The PDK used here is ASAP7 with modified .lib files: the timing, capacitance and power values were changed, while the .lef, .gds and wire RC files are unchanged. All results below are for the modified .lib, and differ from what the original PDK gives.

<file path="config.mk">
export PLATFORM = asap7
export DESIGN_NAME = reg_access_ctrl
export DESIGN_NICKNAME = d
export VERILOG_FILES = /design/src/rtl/reg_access_ctrl.sv
export SDC_FILE = /design/constraint.sdc
export NUM_CORES = 1
export LEC_CHECK = 0
export ABC_AREA = 1
export BUFFER_PORTS_ARGS = -buffer_cell BUFx4_ASAP7_75t_R
export CORE_ASPECT_RATIO = 0.5
export CORE_MARGIN = 1
export CORE_UTILIZATION = 45
export CORNER = WC
export CTS_BUF_LIST = BUFx4_ASAP7_75t_R BUFx8_ASAP7_75t_R
export DETAILED_ROUTE_END_ITERATION = 16
export GPL_TIMING_DRIVEN = 0
export PLACE_DENSITY = 0.78
export SLEW_MARGIN = 25
export SYNTH_ARGS = -nofsm -noshare
export SYNTH_HDL_FRONTEND = slang
export SYNTH_SLANG_ARGS = --single-unit
export WC_NLDM_LIB_FILES = /design/modified/asap7sc7p5t_AO_RVT_SS_nldm_211120.lib /design/modified/asap7sc7p5t_INVBUF_RVT_SS_nldm_220122.lib /design/modified/asap7sc7p5t_OA_RVT_SS_nldm_211120.lib /design/modified/asap7sc7p5t_SIMPLE_RVT_SS_nldm_211120.lib /design/modified/asap7sc7p5t_SEQ_RVT_SS_nldm_220123.lib
</file>
<file path="constraint.sdc">
# times in ps, capacitances in fF
create_clock -name clk -period 506 [get_ports clk]
set_input_delay 101.2 -clock clk [delete_from_list [all_inputs] [get_ports clk]]
set_output_delay 101.2 -clock clk [all_outputs]
set_load 1 [all_outputs]
</file>
<file path="src/rtl/reg_access_ctrl.sv">
// Register-file access controller: turns write-fill and read-burst commands
// into single-cycle register-file strobes and a read response stream.
module reg_access_ctrl (
    input  logic       clk,
    input  logic       rst,
    input  logic       cmd_valid,
    output logic       cmd_ready,
    input  logic       cmd_wr,
    input  logic [1:0] cmd_addr,
    input  logic [1:0] cmd_len,
    input  logic [7:0] cmd_wdata,
    output logic       rf_w_en,
    output logic       rf_r_en,
    output logic [1:0] rf_addr,
    output logic [7:0] rf_wdata,
    input  logic [7:0] rf_rdata,
    output logic       rsp_valid,
    input  logic       rsp_ready,
    output logic [7:0] rsp_data,
    output logic       rsp_last,
    output logic       busy,
    output logic [1:0] dbg_state
);

    // Handshakes: a transfer happens on a rising edge where valid && ready are
    // both 1; the offering side holds its payload stable until that edge, and
    // ready never depends combinationally on valid.
    typedef enum logic [1:0] {
        IDLE = 2'd0,
        WR   = 2'd1,
        RD   = 2'd2,
        RSP  = 2'd3
    } state_t;

    state_t     state, state_nx;
    logic [1:0] cur_addr, cur_addr_nx;
    logic [1:0] beat_cnt, beat_cnt_nx;
    logic [7:0] wdata_q, wdata_nx;
    logic [7:0] rsp_data_q, rsp_data_nx;
    logic       rsp_valid_q, rsp_valid_nx;
    logic       rsp_last_q, rsp_last_nx;

    always_ff @(posedge clk or negedge rst) begin
        if (!rst) begin
            state       <= IDLE;
            cur_addr    <= 2'd0;
            beat_cnt    <= 2'd0;
            wdata_q     <= 8'd0;
            rsp_data_q  <= 8'd0;
            rsp_valid_q <= 1'b0;
            rsp_last_q  <= 1'b0;
        end else begin
            state       <= state_nx;
            cur_addr    <= cur_addr_nx;
            beat_cnt    <= beat_cnt_nx;
            wdata_q     <= wdata_nx;
            rsp_data_q  <= rsp_data_nx;
            rsp_valid_q <= rsp_valid_nx;
            rsp_last_q  <= rsp_last_nx;
        end
    end

    always_comb begin
        state_nx     = state;
        cur_addr_nx  = cur_addr;
        beat_cnt_nx  = beat_cnt;
        wdata_nx     = wdata_q;
        rsp_data_nx  = rsp_data_q;
        rsp_valid_nx = rsp_valid_q;
        rsp_last_nx  = rsp_last_q;
        case (state)
            IDLE: begin
                if (cmd_valid) begin
                    cur_addr_nx = cmd_addr;
                    beat_cnt_nx = cmd_len;
                    wdata_nx    = cmd_wdata;
                    state_nx    = cmd_wr ? WR : RD;
                end
            end
            WR: begin
                if (beat_cnt == 2'd0) begin
                    state_nx = IDLE;
                end else begin
                    cur_addr_nx = cur_addr + 2'd1;
                    beat_cnt_nx = beat_cnt - 2'd1;
                end
            end
            RD: begin
                rsp_data_nx  = rf_rdata;
                rsp_valid_nx = 1'b1;
                rsp_last_nx  = (beat_cnt == 2'd0);
                state_nx     = RSP;
            end
            RSP: begin
                // The next register read is only issued once this beat is consumed.
                if (rsp_ready) begin
                    rsp_valid_nx = 1'b0;
                    if (rsp_last_q) begin
                        state_nx = IDLE;
                    end else begin
                        cur_addr_nx = cur_addr + 2'd1;
                        beat_cnt_nx = beat_cnt - 2'd1;
                        state_nx    = RD;
                    end
                end
            end
            default: state_nx = IDLE;
        endcase
    end

    // All register-file strobes are decoded from registered state only.
    assign cmd_ready = (state == IDLE) && rst;
    assign rf_w_en   = (state == WR);
    assign rf_r_en   = (state == RD);
    assign rf_addr   = (state == WR || state == RD) ? cur_addr : 2'd0;
    assign rf_wdata  = (state == WR) ? wdata_q : 8'd0;
    assign rsp_valid = rsp_valid_q;
    assign rsp_data  = rsp_data_q;
    assign rsp_last  = rsp_last_q;
    assign busy      = (state != IDLE);
    assign dbg_state = state;

endmodule

</file>
<file path="asap7_excerpts/config.mk">
# Some lines of asap7/config.mk
# A value set with ?= is a default, which the design's own settings replace.
export DONT_USE_CELLS          = *x1p*_ASAP7* *xp*_ASAP7*
export DONT_USE_CELLS          += SDF* ICG*
export IO_PLACER_H             ?= M4
export IO_PLACER_V             ?= M5
export PLACE_DENSITY ?= 0.60
export MIN_ROUTING_LAYER       ?= M2
export MIN_CLK_ROUTING_LAYER   ?= M4
export MAX_ROUTING_LAYER       ?= M7
</file>
<file path="asap7_excerpts/tech.lef">
# Some lines of asap7/lef/asap7_tech_1x_201209.lef
LAYER M1
  TYPE ROUTING ;
  DIRECTION VERTICAL ;
  PITCH 0.036 ;
  WIDTH 0.018 ;
END M1
LAYER M2
  TYPE ROUTING ;
  DIRECTION HORIZONTAL ;
  WIDTH 0.018 ;
  PITCH 0.045 0.036 ;
END M2
LAYER M3
  TYPE ROUTING ;
  DIRECTION VERTICAL ;
  PITCH 0.036 ;
  WIDTH 0.018 ;
END M3
LAYER M4
  TYPE ROUTING ;
  DIRECTION HORIZONTAL ;
  PITCH 0.048 ;
  WIDTH 0.024 ;
END M4
LAYER M5
  TYPE ROUTING ;
  DIRECTION VERTICAL ;
  PITCH 0.048 ;
  WIDTH 0.024 ;
END M5
LAYER M6
  TYPE ROUTING ;
  DIRECTION HORIZONTAL ;
  PITCH 0.064 ;
  WIDTH 0.032 ;
END M6
LAYER M7
  TYPE ROUTING ;
  DIRECTION VERTICAL ;
  PITCH 0.064 ;
  WIDTH 0.032 ;
  TYPE ROUTING ;
  DIRECTION VERTICAL ;
END M7
# Some lines of asap7/lef/asap7sc7p5t_28_R_1x_220121a.lef
SITE asap7sc7p5t
  CLASS CORE ;
  SIZE 0.054 BY 0.270 ;
END asap7sc7p5t
</file>
<file path="asap7_excerpts/setRC.tcl">
# Some lines of asap7/setRC.tcl
# Resistance in kohm and capacitance in fF, per um of wire. Final timing uses extracted values instead.
set_layer_rc -layer M2 -resistance 4.62311E-02 -capacitance 1.84542E-01
set_layer_rc -layer M3 -resistance 3.63251E-02 -capacitance 1.53955E-01
set_layer_rc -layer M4 -resistance 2.03083E-02 -capacitance 1.89434E-01
set_layer_rc -layer M5 -resistance 1.93005E-02 -capacitance 1.71593E-01
set_layer_rc -layer M6 -resistance 1.18619E-02 -capacitance 1.76146E-01
set_layer_rc -layer M7 -resistance 1.25311E-02 -capacitance 1.47030E-01
set_wire_rc -signal -resistance 3.23151E-02 -capacitance 1.73323E-01
set_wire_rc -clock -resistance 5.13971E-02 -capacitance 1.44549E-01
</file>
<file path="asap7_excerpts/modified/cells.lib">
/* modified .lib (not the original values) */
/* Excerpt of the modified library that the flow read. It holds, for a selection of cell families,
   the type with the most instances after synthesis of the first run. Some cells of the worst setup
   path after layout of the first run are included. Some of that path's arcs have their delay table,
   with only the index points near the path's slews and loads. Further tables are examples, with
   their first few index points only. Units and nominal conditions, the same in each file, are given
   once. Other cells, attributes and tables are omitted. */
/* /design/modified/asap7sc7p5t_AO_RVT_SS_nldm_211120.lib (modified) */
library (asap7sc7p5t_AO_RVT_SS_nldm_211120) {
  delay_model : table_lookup;
  capacitive_load_unit (1,ff);
  leakage_power_unit : "1pW";
  time_unit : "1ps";
  voltage_unit : "1V";
  input_threshold_pct_fall : 50;
  input_threshold_pct_rise : 50;
  nom_voltage : 0.63;
  output_threshold_pct_fall : 50;
  output_threshold_pct_rise : 50;
  slew_lower_threshold_pct_fall : 10;
  slew_lower_threshold_pct_rise : 10;
  slew_upper_threshold_pct_fall : 90;
  slew_upper_threshold_pct_rise : 90;
  lu_table_template (delay_template_7x7_x1) {
    variable_1 : input_net_transition;
    variable_2 : total_output_net_capacitance;
  }
  power_lut_template (power_template_7x7_x1) {
    variable_1 : input_transition_time;
    variable_2 : total_output_net_capacitance;
  }
  cell (AO21x1_ASAP7_75t_R) {
    area : 0.08748;
    leakage_power () {
      value : 1547.7;
    }
    pin (Y) {
      direction : output;
      function : "(A1 * A2) + (B)";
      timing () {
        related_pin : "A1";
        timing_sense : positive_unate;
        timing_type : combinational;
        cell_rise (delay_template_7x7_x1) {
          index_1 ("5, 10, 20");
          index_2 ("0.72, 1.44, 2.88");
          values ( \
            "15.4542, 18.7427, 24.8015", \
            "16.245, 19.5355, 25.5934", \
            "17.7746, 21.0436, 27.1035" \
          );
        }
      }
      internal_power () {
        related_pin : "B";
        when : "(!A1 * !A2)";
        rise_power (power_template_7x7_x1) {
          index_1 ("5, 10");
          index_2 ("0.72, 1.44, 2.88");
          values ( \
            "0.0941268, 0.0972146, 0.0995744", \
            "0.0914003, 0.0946076, 0.0971904" \
          );
        }
      }
    }
    pin (A1) {
      direction : input;
      capacitance : 0.509361;
      rise_capacitance : 0.509361;
      fall_capacitance : 0.501989;
    }
    pin (A2) {
      direction : input;
      capacitance : 0.522969;
      rise_capacitance : 0.522734;
      fall_capacitance : 0.522969;
    }
    pin (B) {
      direction : input;
      capacitance : 0.52385;
      rise_capacitance : 0.520088;
      fall_capacitance : 0.52385;
    }
  }
}
/* /design/modified/asap7sc7p5t_INVBUF_RVT_SS_nldm_220122.lib (modified) */
library (asap7sc7p5t_INVBUF_RVT_SS_nldm_211120) {
  lu_table_template (delay_template_7x7_x1) {
    variable_1 : input_net_transition;
    variable_2 : total_output_net_capacitance;
  }
  cell (BUFx2_ASAP7_75t_R) {
    area : 0.0729;
    leakage_power () {
      value : 1659.59;
    }
    pin (Y) {
      direction : output;
      function : "A";
      timing () {
        related_pin : "A";
        timing_sense : positive_unate;
        timing_type : combinational;
        cell_fall (delay_template_7x7_x1) {
          index_1 ("5, 10, 20, 40");
          index_2 ("1.44, 2.88");
          values ( \
            "22.4291, 26.1932", \
            "23.7672, 27.5193", \
            "26.6963, 30.4617", \
            "32.3913, 36.1629" \
          );
        }
      }
    }
    pin (A) {
      direction : input;
      capacitance : 0.359615;
      rise_capacitance : 0.359615;
      fall_capacitance : 0.359526;
    }
  }
  cell (BUFx4_ASAP7_75t_R) {
    area : 0.10206;
    pin (Y) {
      direction : output;
      function : "A";
      timing () {
        related_pin : "A";
        timing_sense : positive_unate;
        timing_type : combinational;
        cell_fall (delay_template_7x7_x1) {
          index_1 ("5, 10, 20");
          index_2 ("2.88, 5.76, 11.52");
          values ( \
            "32.2007, 36.698, 43.936", \
            "33.4929, 37.9882, 45.2577", \
            "36.3273, 40.8307, 48.1141" \
          );
        }
      }
    }
    pin (A) {
      direction : input;
      capacitance : 0.363083;
      rise_capacitance : 0.363083;
      fall_capacitance : 0.362551;
    }
  }
  cell (INVx1_ASAP7_75t_R) {
    area : 0.04374;
    leakage_power () {
      value : 1032.45;
    }
    pin (Y) {
      direction : output;
      function : "!A";
    }
    pin (A) {
      direction : input;
      capacitance : 0.532465;
      rise_capacitance : 0.532465;
      fall_capacitance : 0.531863;
    }
  }
  cell (INVx8_ASAP7_75t_R) {
    area : 0.1458;
    pin (Y) {
      direction : output;
      function : "!A";
      timing () {
        related_pin : "A";
        timing_sense : negative_unate;
        timing_type : combinational;
        cell_rise (delay_template_7x7_x1) {
          index_1 ("20, 40");
          index_2 ("5.76, 11.52");
          values ( \
            "16.23, 21.7351", \
            "21.388, 28.9675" \
          );
        }
      }
    }
    pin (A) {
      direction : input;
      capacitance : 3.93198;
      rise_capacitance : 3.93186;
      fall_capacitance : 3.93198;
    }
  }
}
/* /design/modified/asap7sc7p5t_OA_RVT_SS_nldm_211120.lib (modified) */
library (asap7sc7p5t_OA_RVT_SS_nldm_211120) {
  lu_table_template (delay_template_7x7_x1) {
    variable_1 : input_net_transition;
    variable_2 : total_output_net_capacitance;
  }
  cell (OA21x2_ASAP7_75t_R) {
    area : 0.10206;
    pin (Y) {
      direction : output;
      function : "(A1 * B) + (A2 * B)";
      timing () {
        related_pin : "A2";
        timing_sense : positive_unate;
        timing_type : combinational;
        cell_fall (delay_template_7x7_x1) {
          index_1 ("10, 20, 40, 80");
          index_2 ("1.44, 2.88");
          values ( \
            "30.7594, 35.1007", \
            "33.0027, 37.348", \
            "38.0883, 42.4119", \
            "46.6002, 51.0862" \
          );
        }
      }
    }
    pin (A1) {
      direction : input;
      capacitance : 0.379624;
      rise_capacitance : 0.376165;
      fall_capacitance : 0.379624;
    }
    pin (A2) {
      direction : input;
      capacitance : 0.401764;
      rise_capacitance : 0.401764;
      fall_capacitance : 0.401187;
    }
    pin (B) {
      direction : input;
      capacitance : 0.39339;
      rise_capacitance : 0.39339;
      fall_capacitance : 0.388905;
    }
  }
  cell (OAI21x1_ASAP7_75t_R) {
    area : 0.11664;
    leakage_power () {
      value : 1985.58;
    }
    pin (Y) {
      direction : output;
      function : "(!A1 * !A2) + (!B)";
    }
    pin (A1) {
      direction : input;
      capacitance : 0.760898;
      rise_capacitance : 0.760898;
      fall_capacitance : 0.753675;
    }
    pin (A2) {
      direction : input;
      capacitance : 0.647032;
      rise_capacitance : 0.647032;
      fall_capacitance : 0.645649;
    }
    pin (B) {
      direction : input;
      capacitance : 0.863994;
      rise_capacitance : 0.863314;
      fall_capacitance : 0.863994;
    }
  }
}
/* /design/modified/asap7sc7p5t_SIMPLE_RVT_SS_nldm_211120.lib (modified) */
library (asap7sc7p5t_SIMPLE_RVT_SS_nldm_211120) {
  lu_table_template (delay_template_7x7_x1) {
    variable_1 : input_net_transition;
    variable_2 : total_output_net_capacitance;
  }
  power_lut_template (power_template_7x7_x1) {
    variable_1 : input_transition_time;
    variable_2 : total_output_net_capacitance;
  }
  cell (AND3x1_ASAP7_75t_R) {
    area : 0.08748;
    leakage_power () {
      value : 2246.62;
    }
    pin (Y) {
      direction : output;
      function : "(A * B * C)";
      timing () {
        related_pin : "A";
        timing_sense : positive_unate;
        timing_type : combinational;
        cell_rise (delay_template_7x7_x1) {
          index_1 ("5, 10, 20");
          index_2 ("0.72, 1.44");
          values ( \
            "24.5959, 29.0702", \
            "25.5243, 29.9723", \
            "27.6524, 32.1135" \
          );
        }
      }
    }
    pin (A) {
      direction : input;
      capacitance : 0.433448;
      rise_capacitance : 0.432166;
      fall_capacitance : 0.433448;
    }
    pin (B) {
      direction : input;
      capacitance : 0.403795;
      rise_capacitance : 0.403795;
      fall_capacitance : 0.396567;
    }
    pin (C) {
      direction : input;
      capacitance : 0.403171;
      rise_capacitance : 0.403171;
      fall_capacitance : 0.394547;
    }
  }
  cell (NAND2x1_ASAP7_75t_R) {
    area : 0.08748;
    leakage_power () {
      value : 1325.87;
    }
    pin (Y) {
      direction : output;
      function : "(!A) + (!B)";
      timing () {
        related_pin : "A";
        timing_sense : negative_unate;
        timing_type : combinational;
        cell_rise (delay_template_7x7_x1) {
          index_1 ("5, 10");
          index_2 ("0.72, 1.44");
          values ( \
            "10.2654, 13.5204", \
            "11.393, 14.676" \
          );
        }
      }
    }
    pin (A) {
      direction : input;
      capacitance : 0.924899;
      rise_capacitance : 0.924899;
      fall_capacitance : 0.89242;
    }
    pin (B) {
      direction : input;
      capacitance : 0.924444;
      rise_capacitance : 0.924352;
      fall_capacitance : 0.924444;
    }
  }
  cell (NOR2x1_ASAP7_75t_R) {
    area : 0.08748;
    leakage_power () {
      value : 1595.99;
    }
    pin (Y) {
      direction : output;
      function : "(!A * !B)";
      internal_power () {
        related_pin : "B";
        rise_power (power_template_7x7_x1) {
          index_1 ("5, 10, 20");
          index_2 ("0.72, 1.44, 2.88");
          values ( \
            "0.184435, 0.187119, 0.188593", \
            "0.17949, 0.18271, 0.185403", \
            "0.175501, 0.17812, 0.182141" \
          );
        }
      }
    }
    pin (A) {
      direction : input;
      capacitance : 0.676948;
      rise_capacitance : 0.657426;
      fall_capacitance : 0.676948;
    }
    pin (B) {
      direction : input;
      capacitance : 0.688071;
      rise_capacitance : 0.688071;
      fall_capacitance : 0.68683;
    }
  }
  cell (NOR2x2_ASAP7_75t_R) {
    area : 0.1458;
    pin (Y) {
      direction : output;
      function : "(!A * !B)";
      timing () {
        related_pin : "B";
        timing_sense : negative_unate;
        timing_type : combinational;
        cell_fall (delay_template_7x7_x1) {
          index_1 ("20, 40, 80");
          index_2 ("1.44, 2.88, 5.76");
          values ( \
            "15.1426, 18.8416, 25.7594", \
            "20.1411, 25.2108, 33.0762", \
            "27.2242, 34.3019, 45.1662" \
          );
        }
      }
    }
    pin (A) {
      direction : input;
      capacitance : 1.30329;
      rise_capacitance : 1.26615;
      fall_capacitance : 1.30329;
    }
    pin (B) {
      direction : input;
      capacitance : 1.3876;
      rise_capacitance : 1.3876;
      fall_capacitance : 1.38578;
    }
  }
  cell (TIEHIx1_ASAP7_75t_R) {
    area : 0.04374;
    leakage_power () {
      value : 1.44451;
    }
    pin (H) {
      direction : output;
      function : "1";
    }
  }
  cell (XNOR2x2_ASAP7_75t_R) {
    area : 0.16038;
    leakage_power () {
      value : 3968.75;
    }
    pin (Y) {
      direction : output;
      function : "(A * B) + (!A * !B)";
      timing () {
        related_pin : "A";
        timing_sense : positive_unate;
        timing_type : combinational;
        when : "B";
        cell_rise (delay_template_7x7_x1) {
          index_1 ("5, 10");
          index_2 ("1.44, 2.88, 5.76");
          values ( \
            "27.7143, 32.829, 41.6662", \
            "28.8644, 33.9809, 42.8191" \
          );
        }
      }
    }
    pin (A) {
      direction : input;
      capacitance : 0.712731;
      rise_capacitance : 0.712088;
      fall_capacitance : 0.712731;
    }
    pin (B) {
      direction : input;
      capacitance : 0.678445;
      rise_capacitance : 0.678445;
      fall_capacitance : 0.611182;
    }
  }
}
/* /design/modified/asap7sc7p5t_SEQ_RVT_SS_nldm_220123.lib (modified) */
library (asap7sc7p5t_SEQ_RVT_SS_nldm_220123) {
  lu_table_template (delay_template_7x7) {
    variable_1 : input_net_transition;
    variable_2 : total_output_net_capacitance;
  }
  power_lut_template (passive_power_template_7x1) {
    variable_1 : input_transition_time;
  }
  cell (DFFASRHQNx1_ASAP7_75t_R) {
    area : 0.37908;
    leakage_power () {
      value : 4404.83;
    }
    pin (QN) {
      direction : output;
      function : "IQN";
      timing () {
        related_pin : "CLK";
        timing_sense : non_unate;
        timing_type : rising_edge;
        cell_fall (delay_template_7x7) {
          index_1 ("20, 40");
          index_2 ("0.72, 1.44");
          values ( \
            "78.1499, 86.659", \
            "84.4337, 92.9419" \
          );
        }
      }
    }
    pin (CLK) {
      direction : input;
      capacitance : 0.347186;
      rise_capacitance : 0.347186;
      fall_capacitance : 0.346717;
      internal_power () {
        when : "(!D * !RESETN * !SETN * !QN)";
        rise_power (passive_power_template_7x1) {
          index_1 ("5, 10, 20");
          values ( \
            "0.26958, 0.267584, 0.264422" \
          );
        }
      }
    }
    pin (D) {
      direction : input;
      capacitance : 0.422249;
      rise_capacitance : 0.422249;
      fall_capacitance : 0.417354;
    }
    pin (RESETN) {
      direction : input;
      capacitance : 0.56322;
      rise_capacitance : 0.56322;
      fall_capacitance : 0.560853;
    }
    pin (SETN) {
      direction : input;
      capacitance : 0.821128;
      rise_capacitance : 0.821128;
      fall_capacitance : 0.82072;
    }
    ff (IQN,IQNN) {
      clear : "!SETN";
      clocked_on : "CLK";
      next_state : "!D";
      preset : "!RESETN";
    }
  }
}
</file>
The following results are with the modified .lib, not the original.
== Use of the excerpt's cells after synthesis of the first run ==
{| class="wikitable"
|+ Instances and area
! cell type !! count !! total area (µm²)
|-
| DFFASRHQNx1 || 24 || 9.098
|-
| AO21x1 || 21 || 1.837
|-
| INVx1 || 19 || 0.831
|-
| NOR2x1 || 18 || 1.575
|-
| AND3x1 || 10 || 0.875
|-
| NAND2x1 || 9 || 0.787
|-
| OAI21x1 || 4 || 0.467
|-
| BUFx2 || 4 || 0.292
|-
| NOR2x2 || 2 || 0.292
|-
| OA21x2 || 2 || 0.204
|-
| XNOR2x2 || 1 || 0.160
|-
| INVx8 || 1 || 0.146
|-
| TIEHIx1 || 1 || 0.044
|-
| other types (12) || 31 || 3.849
|-
| total || 147 || 20.456
|}

== Cell delays on the worst setup path of the routed design of the first run ==
Extracted parasitics: loads include the wires, and delays are computed at the effective capacitance, not at the whole load.

* Kind: register -> output
* Launch clock arrival: 58.8 ps

{| class="wikitable"
|+ Arc by arc
! cell type !! timing arc !! edges !! input wire delay (ps) !! input slew (ps) !! output load (fF) !! cell delay (ps)
|-
| DFFASRHQNx1 || CLK->QN || rise->fall || 0.0 || 27.8 || 0.81 || 81.7
|-
| BUFx6f || A->Y || fall->fall || 0.0 || 32.3 || 10.17 || 32.3
|-
| INVx8 || A->Y || fall->rise || 1.5 || 21.9 || 9.46 || 20.0
|-
| NOR2x2 || B->Y || rise->fall || 1.1 || 26.3 || 4.56 || 24.9
|-
| OA21x2 || A2->Y || fall->fall || 0.4 || 30.4 || 0.43 || 32.6
|-
| BUFx2 || A->Y || fall->fall || 0.0 || 10.6 || 0.40 || 21.2
|-
| BUFx4 || A->Y || fall->fall || 0.0 || 8.0 || 1.17 || 30.3
|}

* Data arrival time: 305.0 ps
* Data required time: 404.8 ps
* Slack: 99.8 ps

The following results are with the modified .lib, not the original.
==> summary.txt, run 1 <==
Status
  • Status: finished clean

Placed design
  • IO Port Bufs: 50
  • Final GP Congestion: 0.5194
  • Detailed Place HPWL: 313.8 µm

Pwr
  • PwrDens: 11,370 mW/mm²
  • Lkg Pwr: approximately 320 nW
  • Power consumption: ~320 µW
  • VDD IR-drop max: about 0.0035 V

Global routing
  • M4 usage in global routing: 0.01932
  • M2 usage: 0.1254
  • Vias in the first global route: 1,461
  • First-pass GRT wire length: 631 µm
  • Aggregate global-route resource usage: 0.06402
  • M3 Resource Use GR: 0.1306
  • Most used routing layer: M3
  • Largest net degree at the start of global routing: 26
  • Gr ovfl total: 0

Clock tree
  • # clock sinks: 24
  • CTS Buf Count: 3
  • Clock Path Buffers: 2
  • Max H-tree Level: 1
  • CTS resizes: 0
  • Root buf cell: BUFx4
  • Clock Latency Late Sink: just under 60 ps
  • Post-CTS setup buffers: 0
  • CTS clk-pin slew, worst paths: 28 ps
  • CTS tree: built
  • # hold bufs at CTS: 0

Synth
  • Synth Cell Area: 20.46 µm²
  • Synth Warn #: 1
  • Simple-gate share of the synthesized area: 0.2252
  • Largest family of logic cells by synthesized area: simple AND/OR/NAND/NOR gates
  • Adder and majority cell fraction of the synthesized area: 0
  • Seq/Total Area, Yosys: 0.4448
  • Yosys reg bits: 24
  • XOR/XNOR Fraction of Synth Area: 0.01568
  • Synth Area per Inst: 0.1392 µm²
  • Compound-Gate Fraction of Synth Area: 0.2067
  • Count of cell types in the netlist: 25
  • Post-Synthesis Cells: 147

Critical path
  • Reg2reg end: wdata_q[4]
  • CP arrival: 305 ps
  • R2R setup slack: 252 ps
  • CP max FO: 10
  • R2R depth: 6
  • R2r startpoint: dbg_state[1]
  • Worst setup EP type: primary output
  • WS Path Type: reg2out
  • Critical path data required time: 405 ps
  • Crit start category: flip-flop

Min path
  • Hold Crit Class: in2async

Die
  • DIE AREA: ~78 µm²
  • I/O pin cnt: just over 50
  • Core area: 43.62 µm²
  • Die extent in y: ~6.8 µm
  • Cell row count: 17
  • Chip Width: 11.53 µm
  • Starting Density: 0.4689

Layout
  • Syn-to-layout area delta: 37.06%
  • Share of layout cells above drive strength 1: 0.3616
  • Antenna cells: 0
  • Nets@finish: 250

STA
  • Slew margin rel.: 0.7277
  • Worst slew pin tran: 87.15 ps
  • F_max: between 2000 and 2500 MHz
  • Final Skew: 3.269 ps
  • Final hold vios: 0
  • Total negative slack: 0 ps
  • RSZ-0062 raised after global routing: no
  • # setup viols final: 0
  • Fin crit period: 406.2 ps
  • Pins over their slew limit: 0
  • WHS: 47.05 ps
  • Fin crit share: 0.8028

Detailed routing
  • Routed length on M2: between 100 and 150 µm
  • M3 routed WL: 183 µm
  • Final wirelength: 385 µm
  • Drt first pass iters: 3
  • WL/cell: 1.492 µm
  • Post-DRT Antenna Nets: 0
  • Vias/cell: 5.791
  • DR iter-0 viols: 20
  • Via count: 1,494
  • DRC viols: 0
  • M4 Wirelength: 27 µm

Run
  • Maximum capacitance violations: 0
==> layout make-up <==
| type | instances | area, µm² |
|---|---|---|
| repair buffers | 50 | 5.103 |
| multi-input cells | 91 | 9.156 |
| well taps | 34 | 0.9914 |
| clock buffers | 4 | 0.4811 |
| inverters | 22 | 1.137 |
| fillers | 255 | 15.59 |
| flip-flops and latches | 24 | 9.098 |
| tie cells | 24 | 1.050 |
| plain buffers | 9 | 1.021 |
==> through the flow <==
| stage | cells | instance area (µm²) | util | setup WS (ps) |
|---|---|---|---|---|
| 2_1_floorplan | 170 | 21.46 | - | 204.2 |
| 3_3_place_gp | 254 | 27.56 | 0.6317 | 168.3 |
| 3_5_place_dp | 254 | 27.56 | 0.6317 | 167.8 |
| 4_1_cts | 258 | 28.04 | 0.6427 | 99.14 |
| 5_1_grt | 258 | 28.04 | 0.6427 | 88.32 |
| 6_report | 258 | 28.04 | 0.6427 | 99.78 |
==> report_power, final <==
group / switching [mW] / total (mW) / internal [mW] / leakage [nW]
Sequential: 0.0114 / 0.108 / 0.0964 / 62.0
Combinational: 0.0823 / 0.188 / 0.105 / 248
Clock: 0.0109 / 0.0233 / 0.0124 / 7.26
==> cells by family (layout without fill, tap and decap cells) <==
family	Yosys count	in the layout
xor+xnor	2	2
simple gates	49	49
buf+inv	31	85
compound gates	40	40
flops	24	24
other cells	1	24
==> flip-flops by register name, summed over array words and instances (netlist names) <==
| signal | cells |
|---|---|
| dbg_state | 2 |
| rsp_last | 1 |
| rsp_valid | 1 |
| cur_addr | 2 |
| wdata_q | 8 |
| rsp_data | 8 |
| beat_cnt | 2 |
==> cells in the mapped netlist <==
| library cell | count | share of area |
|---|---|---|
| AND2x2 | 7 | 0.030 |
| AND2x4 | 1 | 0.0071 |
| AND3x1 | 10 | 0.043 |
| AO21x1 | 21 | 0.090 |
| AO31x2 | 1 | 0.011 |
| AOI21x1 | 9 | 0.051 |
| AOI22x1 | 3 | 0.021 |
| BUFx12f | 1 | 0.013 |
| BUFx2 | 4 | 0.014 |
| BUFx3 | 2 | 0.0086 |
| BUFx6f | 2 | 0.014 |
| DFFASRHQNx1 | 24 | 0.44 |
| INVx1 | 19 | 0.041 |
| INVx3 | 1 | 0.0036 |
| INVx4 | 1 | 0.0043 |
| INVx8 | 1 | 0.0071 |
| NAND2x1 | 9 | 0.038 |
| NAND3x1 | 2 | 0.016 |
| NOR2x1 | 18 | 0.077 |
| NOR2x2 | 2 | 0.014 |
| OA21x2 | 2 | 0.010 |
| OAI21x1 | 4 | 0.023 |
| TIEHIx1 | 1 | 0.0021 |
| XNOR2x2 | 1 | 0.0078 |
| XOR2x2 | 1 | 0.0078 |
==> critical path, stage by stage, from the launching register on <==
cell and delay [ps]:
DFFASRHQNx1 82, BUFx6f 32, INVx8 20, NOR2x2 25, OA21x2 33, BUFx2 21
BUFx4 30
==> cells in the final DEF (no fill, tap or decap), types with 7 or more instances in the layout <==
master,netlist,layout
INVx1,19,19
NOR2x1,18,18
NAND2x1,9,9
DFFASRHQNx1,24,24
BUFx4,0,53
AND3x1,10,10
TIEHIx1,1,24
AO21x1,21,21
AND2x2,7,7
AOI21x1,9,9
==> worst max path at each step <==
stage | to | slack (ps) | start
2_1_floorplan | rf_addr[0] | 204 | dbg_state[0]
3_3_place_gp | rf_addr[0] | 168 | dbg_state[0]
3_5_place_dp | rf_addr[1] | 168 | dbg_state[0]
4_1_cts | rf_addr[1] | 99 | dbg_state[0]
5_1_grt | rf_addr[1] | 88 | dbg_state[0]
6_report | rf_addr[1] | 100 | dbg_state[0]
==> per-layer routing <==
metal | share of wire | vias to the layer above
M4 | 0.070 | 44
M5 | 0.10 | 0
M1 | - | 594
M3 | 0.48 | 84
M6 | 0 | 0
M7 | 0 | -
M2 | 0.35 | 772
Note: power is estimated with default switching activity, not from simulation.
==> run 2, diff against run 1 <==
==> constraint.sdc (replaced) <==
# times in ps, capacitances in fF
create_clock -name clk -period 385 [get_ports clk]
set_input_delay 77 -clock clk [delete_from_list [all_inputs] [get_ports clk]]
set_output_delay 77 -clock clk [all_outputs]
set_load 1 [all_outputs]
The following results are with the modified .lib, not the original.
==> summary.txt, run 2 (synthesis results as in run 1) <==
Status
  • Status: finished clean

Layout
  • Commonest non-fill, non-tap cell in the layout: BUFx4
  • Syn-to-layout area delta: 39.91%
  • Nets@finish: 254 (+1.6%)
  • Antenna cells: 0 (unchanged)
  • Fin area: 28.62 µm² (+2.1%)
  • Share of layout cells above drive strength 1: 0.3728 (+0.01120)
  • Highest-count cells in the layout ignoring fill and taps: BUFx4, DFFASRHQNx1, TIEHIx1
  • Filler cells: 255 (unchanged)

Global routing
  • Gr ovfl total: 0 (unchanged)
  • Aggregate global-route resource usage: 0.06402 (unchanged)
  • Largest net degree at the start of global routing: 26 (unchanged)
  • First-pass GRT wire length: 631 µm (unchanged)
  • Vias in the first global route: 1,461 (unchanged)

Critical path
  • Worst setup EP type: primary output
  • Crit start category: flip-flop
  • CP arrival: 299 ps (-6 ps)
  • CP delay by family, top: buffers and inverters
  • WS Path Type: reg2out
  • CP max-delay cell: DFFASRHQNx1
  • CP cell instances: BUFx6f > INVx8 > NOR2x2 > OA21x2 > BUFx2 > BUFx4
  • CP max FO: 10 (unchanged)
  • Buf/Inv on CP: 4 (unchanged)
  • Largest stage delay, worst path: 82 ps (about the same)
  • Critical path data required time: 308 ps (-97 ps)

Pwr
  • Lkg Pwr: 329.7 nW (+4.1%)
  • VDD IR-drop max: 0.004662 V (+33%)
  • PwrDens: 15,010 mW/mm² (+32%)

Clock tree
  • Root buf cell: BUFx4
  • CTS clk-pin slew, worst paths: 28 ps (about the same)
  • # clock sinks: 24 (unchanged)
  • CTS Buf Count: 3 (unchanged)
  • Clock Path Buffers: 2 (unchanged)
  • # hold bufs at CTS: 0 (unchanged)
  • CTS tree: built
  • Post-CTS setup buffers: 0 (unchanged)
  • CTS resizes: 0 (unchanged)
  • Clock Latency Late Sink: 59 ps (about the same)
  • Max H-tree Level: 1 (unchanged)

Die
  • I/O pin cnt: 51 (unchanged)
  • Die extent in y: 6.767 µm (unchanged)
  • Chip Width: 11.53 µm (unchanged)
  • DIE AREA: 78.05 µm² (unchanged)
  • Core area: 43.62 µm² (unchanged)
  • Starting Density: 0.4689 (unchanged)
  • Cell row count: 17 (unchanged)

Placed design
  • IO Port Bufs: 50 (unchanged)
  • Placement Cell Area: 27.56 µm² (unchanged)
  • Detailed Place HPWL: 313.8 µm (unchanged)
  • Final GP Congestion: 0.5194 (unchanged)

STA
  • Worst slew pin tran: 83.30 ps (-3.849 ps)
  • Final Skew: 3.224 ps (-0.04533 ps)
  • # setup viols final: 0 (unchanged)
  • Fin crit period: 376.0 ps
  • Total negative slack: 0 ps (unchanged)
  • Final hold vios: 0 (unchanged)
  • Slew margin rel.: 0.7397 (+0.01203)
  • Fin crit share: 0.9768
  • Pins over their slew limit: 0 (unchanged)
  • F_max: 2659 MHz
  • WHS: 22.19 ps (-24.86 ps)

Detailed routing
  • Post-DRT Antenna Nets: 0 (unchanged)
  • Via count: 1,523 (+1.9%)
  • Final wirelength: 387 µm (+0.52%)
  • DR iter-0 viols: 24 (+20%)
  • Drt first pass iters: 3 (unchanged)
  • Vias/cell: 5.813 (+0.38%)
  • DRC viols: 0 (unchanged)
  • WL/cell: 1.477 µm (-1.0%)

Min path
  • Hold Crit Class: in2async

Run
  • Maximum capacitance violations: 0 (unchanged)
==> run 2: path summary, 6_finish.rpt <==
kind                       slack (ps)         start          end  cells past startpoint
setup / recovery                    9  dbg_state[0]   rf_addr[1]                      6
hold / removal                     22           rst   wdata_q[6]                      1
setup reg to reg                  122  dbg_state[0]  beat_cnt[1]                      6
hold reg to reg                    70     rsp_valid    rsp_valid                      1
max in group asynchronous         345           rst  rsp_data[2]                      1
min in group clk                   27     rsp_ready    rsp_valid                      2
==> run 2: stage by stage <==
stage,setup WS (ps),instances,util,power (mW)
after floorplan,107.4,170,-,0.3263
after global placement,71.51,254,0.6317,0.3891
after detailed placement,71.05,254,0.6317,0.3917
after CTS,2.339,258,0.6427,0.4224
after global routing,-0.7227,262,0.6561,0.4461
final,8.951,262,0.6561,0.4296
==> run 2: layer usage <==
layer / up-vias / track usage / part of all wire / wire [µm]
M3: 94 / 0.1306 / 0.48 / 184
M7: - / 0 / 0 / 0
M2: 783 / 0.1254 / 0.34 / 132
M1: 602 / - / - / -
M6: 0 / 0 / 0 / 0
M4: 44 / 0.01932 / 0.078 / 30
M5: 0 / 0.04108 / 0.10 / 39
==> run 2: layout make-up <==
class | count | area [µm²] | area share
inverters | 22 | 1.137 | 0.03974
repair buffers | 54 | 5.686 | 0.1987
plain buffers | 9 | 1.021 | 0.03566
flip-flops and latches | 24 | 9.098 | 0.3179
well taps | 34 | 0.9914 | 0.03464
clock buffers | 4 | 0.4811 | 0.01681
multi-input cells | 91 | 9.156 | 0.3199
tie cells | 24 | 1.050 | 0.03668
==> run 2: report_power, final <==
part | internal, mW | switching (mW) | total, mW
Sequential | 0.127 | 0.0149 | 0.142
Combinational | 0.147 | 0.110 | 0.257
Clock | 0.0162 | 0.0148 | 0.0310
==> run 3, diff against run 2 <==
--- a/config.mk
+++ b/config.mk
@@ -13,7 +13,6 @@
 export CORNER = WC
 export CTS_BUF_LIST = BUFx4_ASAP7_75t_R BUFx8_ASAP7_75t_R
 export DETAILED_ROUTE_END_ITERATION = 16
-export GPL_TIMING_DRIVEN = 0
 export PLACE_DENSITY = 0.78
 export SLEW_MARGIN = 25
 export SYNTH_ARGS = -nofsm -noshare
The following results are with the modified .lib, not the original.
==> summary.txt, run 3 (synthesis results as in run 1) <==
Pwr
  • PwrDens: 14,900 mW/mm² (-0.72%)
  • VDD IR-drop max: 0.004303 V (-7.7%)
  • Comb power frac: 0.589 (-0.009)
  • Power consumption: 407.6 µW (-5.1%)
  • Lkg Pwr: 303.0 nW (-8.1%)
  • Internal power: 268.9 µW (-7.2%)
  • Sequential fraction of design power: 0.347 (+0.017)
  • Sw frac: 0.3394 (+0.01494)
  • Sw Pwr: 138.3 µW (-0.75%)
  • Clock Power Share: 0.065 (-0.007)

Clock tree
  • CTS resizes: 0 (unchanged)
  • CTS tree: built
  • Max H-tree Level: 1 (unchanged)
  • # hold bufs at CTS: 0 (unchanged)
  • Root buf cell: BUFx4
  • Clock Latency Late Sink: 59 ps (about the same)
  • CTS clk-pin slew, worst paths: 29 ps (about the same)
  • # clock sinks: 24 (unchanged)
  • CTS Buf Count: 3 (unchanged)
  • Clock Path Buffers: 2 (unchanged)

Placed design
  • IO Port Bufs: 50 (unchanged)
  • Placement Cell Area: 26.83 µm² (-2.6%)
  • Final GP Congestion: 0.5206 (+0.23%)
  • Detailed Place HPWL: 308.2 µm (-1.8%)

Critical path
  • Critical path origin: dbg_state[1]
  • CP max FO: 11 (+1)
  • CP Capture Point: rf_addr[1]
  • WS Path Type: reg2out
  • Critical path data required time: 308 ps (about the same)
  • CP arrival: 291 ps (-8 ps)
  • Reg2reg end: wdata_q[5]
  • R2R depth: 5 (-1)
  • Crit start category: flip-flop
  • R2r startpoint: dbg_state[0]
  • Worst setup EP type: primary output
  • R2R setup slack: 106 ps (-16 ps)

STA
  • F_max: 2716 MHz (+2.1%)
  • RSZ-0062 raised after global routing: no
  • Pins over their slew limit: 0 (unchanged)
  • # setup viols final: 0 (unchanged)
  • Worst slew pin tran: 134.9 ps (+51.62 ps)
  • Fin crit share: 0.9565 (-0.02030)
  • Fin crit period: 368.2 ps (-7.814 ps)
  • Slew margin rel.: 0.5784 (-0.1613)
  • Final Skew: 2.556 ps (-0.6682 ps)
  • Final hold vios: 0 (unchanged)
  • Total negative slack: 0 ps (unchanged)

Die
  • Core area: 43.62 µm² (unchanged)
  • I/O pin cnt: 51 (unchanged)
  • Die extent in y: 6.767 µm (unchanged)
  • Chip Width: 11.53 µm (unchanged)
  • DIE AREA: 78.05 µm² (unchanged)
  • Cell row count: 17 (unchanged)
  • Starting Density: 0.4689 (unchanged)

Global routing
  • M3 Resource Use GR: 0.1345 (+0.003906)
  • M2 usage: 0.1210 (-0.004404)
  • Aggregate global-route resource usage: 0.06395 (-0.00007006)
  • Most used routing layer: M3
  • First-pass GRT wire length: 635 µm (+0.63%)
  • Vias in the first global route: 1,484 (+1.6%)
  • Largest net degree at the start of global routing: 26 (unchanged)
  • Gr ovfl total: 0 (unchanged)
  • M4 usage in global routing: 0.02339 (+0.004067)

Detailed routing
  • Post-DRT Antenna Nets: 0 (unchanged)
  • Final wirelength: 388 µm (+0.26%)
  • Drt first pass iters: 3 (unchanged)
  • Via count: 1,502 (-1.4%)
  • DR iter-0 viols: 48 (+100%)
  • WL/cell: 1.540 µm (+4.2%)
  • Vias/cell: 5.960 (+2.5%)
  • DRC viols: 0 (unchanged)

Layout
  • Antenna cells: 0 (unchanged)
  • Syn-to-layout area delta: 33.71%
  • Fin area: 27.35 µm² (-4.4%)
  • Highest-count cells in the layout ignoring fill and taps: BUFx4, DFFASRHQNx1, TIEHIx1
  • Nets@finish: 244 (-3.9%)
  • Share of layout cells above drive strength 1: 0.3440 (-0.02877)
  • Commonest non-fill, non-tap cell in the layout: BUFx4

Run
  • Maximum capacitance violations: 0 (unchanged)

Min path
  • Hold Crit Class: in2async

Status
  • Status: finished clean
-- run 3: critical path, cell delays in order, from the launching register on --
cell	delay, ps
DFFASRHQNx1	82
BUFx6f	32
INVx4	24
NOR2x2	28
OA21x2	32
BUFx4	31
-- run 3: area by class of cell --
type,instances,area (µm²)
Tie cell,24,1.050
Sequential cell,24,9.098
Clock inverter,1,0.07290
Clock buffer,3,0.3062
Inverter,22,1.137
Tap cell,34,0.9914
Multi-Input combinational cell,91,9.156
Timing Repair Buffer,53,5.540
Fill cell,239,16.27
-- run 3: worst min path at each step --
stage / start / to / slack [ps]
after global placement: rsp_valid / rsp_valid / 70
after CTS: rst / wdata_q[6] / 21
after detailed placement: rsp_valid / rsp_valid / 71
final: rst / wdata_q[6] / 20
after global routing: rst / wdata_q[6] / 20
after floorplan: rst / beat_cnt[0] / 51
-- run 3: power groups by stage --
| stage | clock network, mW | logic [mW] | registers, mW |
|---|---|---|---|
| final | 0.0264 | 0.240 | 0.141 |
| after global routing | 0.0280 | 0.252 | 0.143 |
| after CTS | 0.0271 | 0.242 | 0.141 |
| after detailed placement | 0 | 0.236 | 0.145 |
| after global placement | 0 | 0.235 | 0.145 |
| after floorplan | 0 | 0.185 | 0.141 |
-- run 3: layer usage --
metal	part of all wire	routed length, µm	vias to the layer above
M4	0.077	30	44
M6	0	0	0
M2	0.35	137	788
M3	0.47	183	88
M7	0	0	-
M5	0.095	37	0
M1	-	-	582
-- run 3: metrics by stage --
step                setup slack [ps]    util  hold slack [ps]  cells
floorplan                      107.4       -            51.29    170
global placement               72.45  0.6150            70.48    247
detailed placement             69.11  0.6150            70.75    247
CTS                            16.41  0.6270            20.99    252
global route                   8.306  0.6270            20.06    252
finish                         16.76  0.6270            19.80    252
-- run 3: timing repair --
| item | in CTS | in global routing |
|---|---|---|
| hold endpoints to repair | 0 | 0 |
| setup buffers | 1 | 0 |
| endpoints found under the setup margin | 2 | 0 |
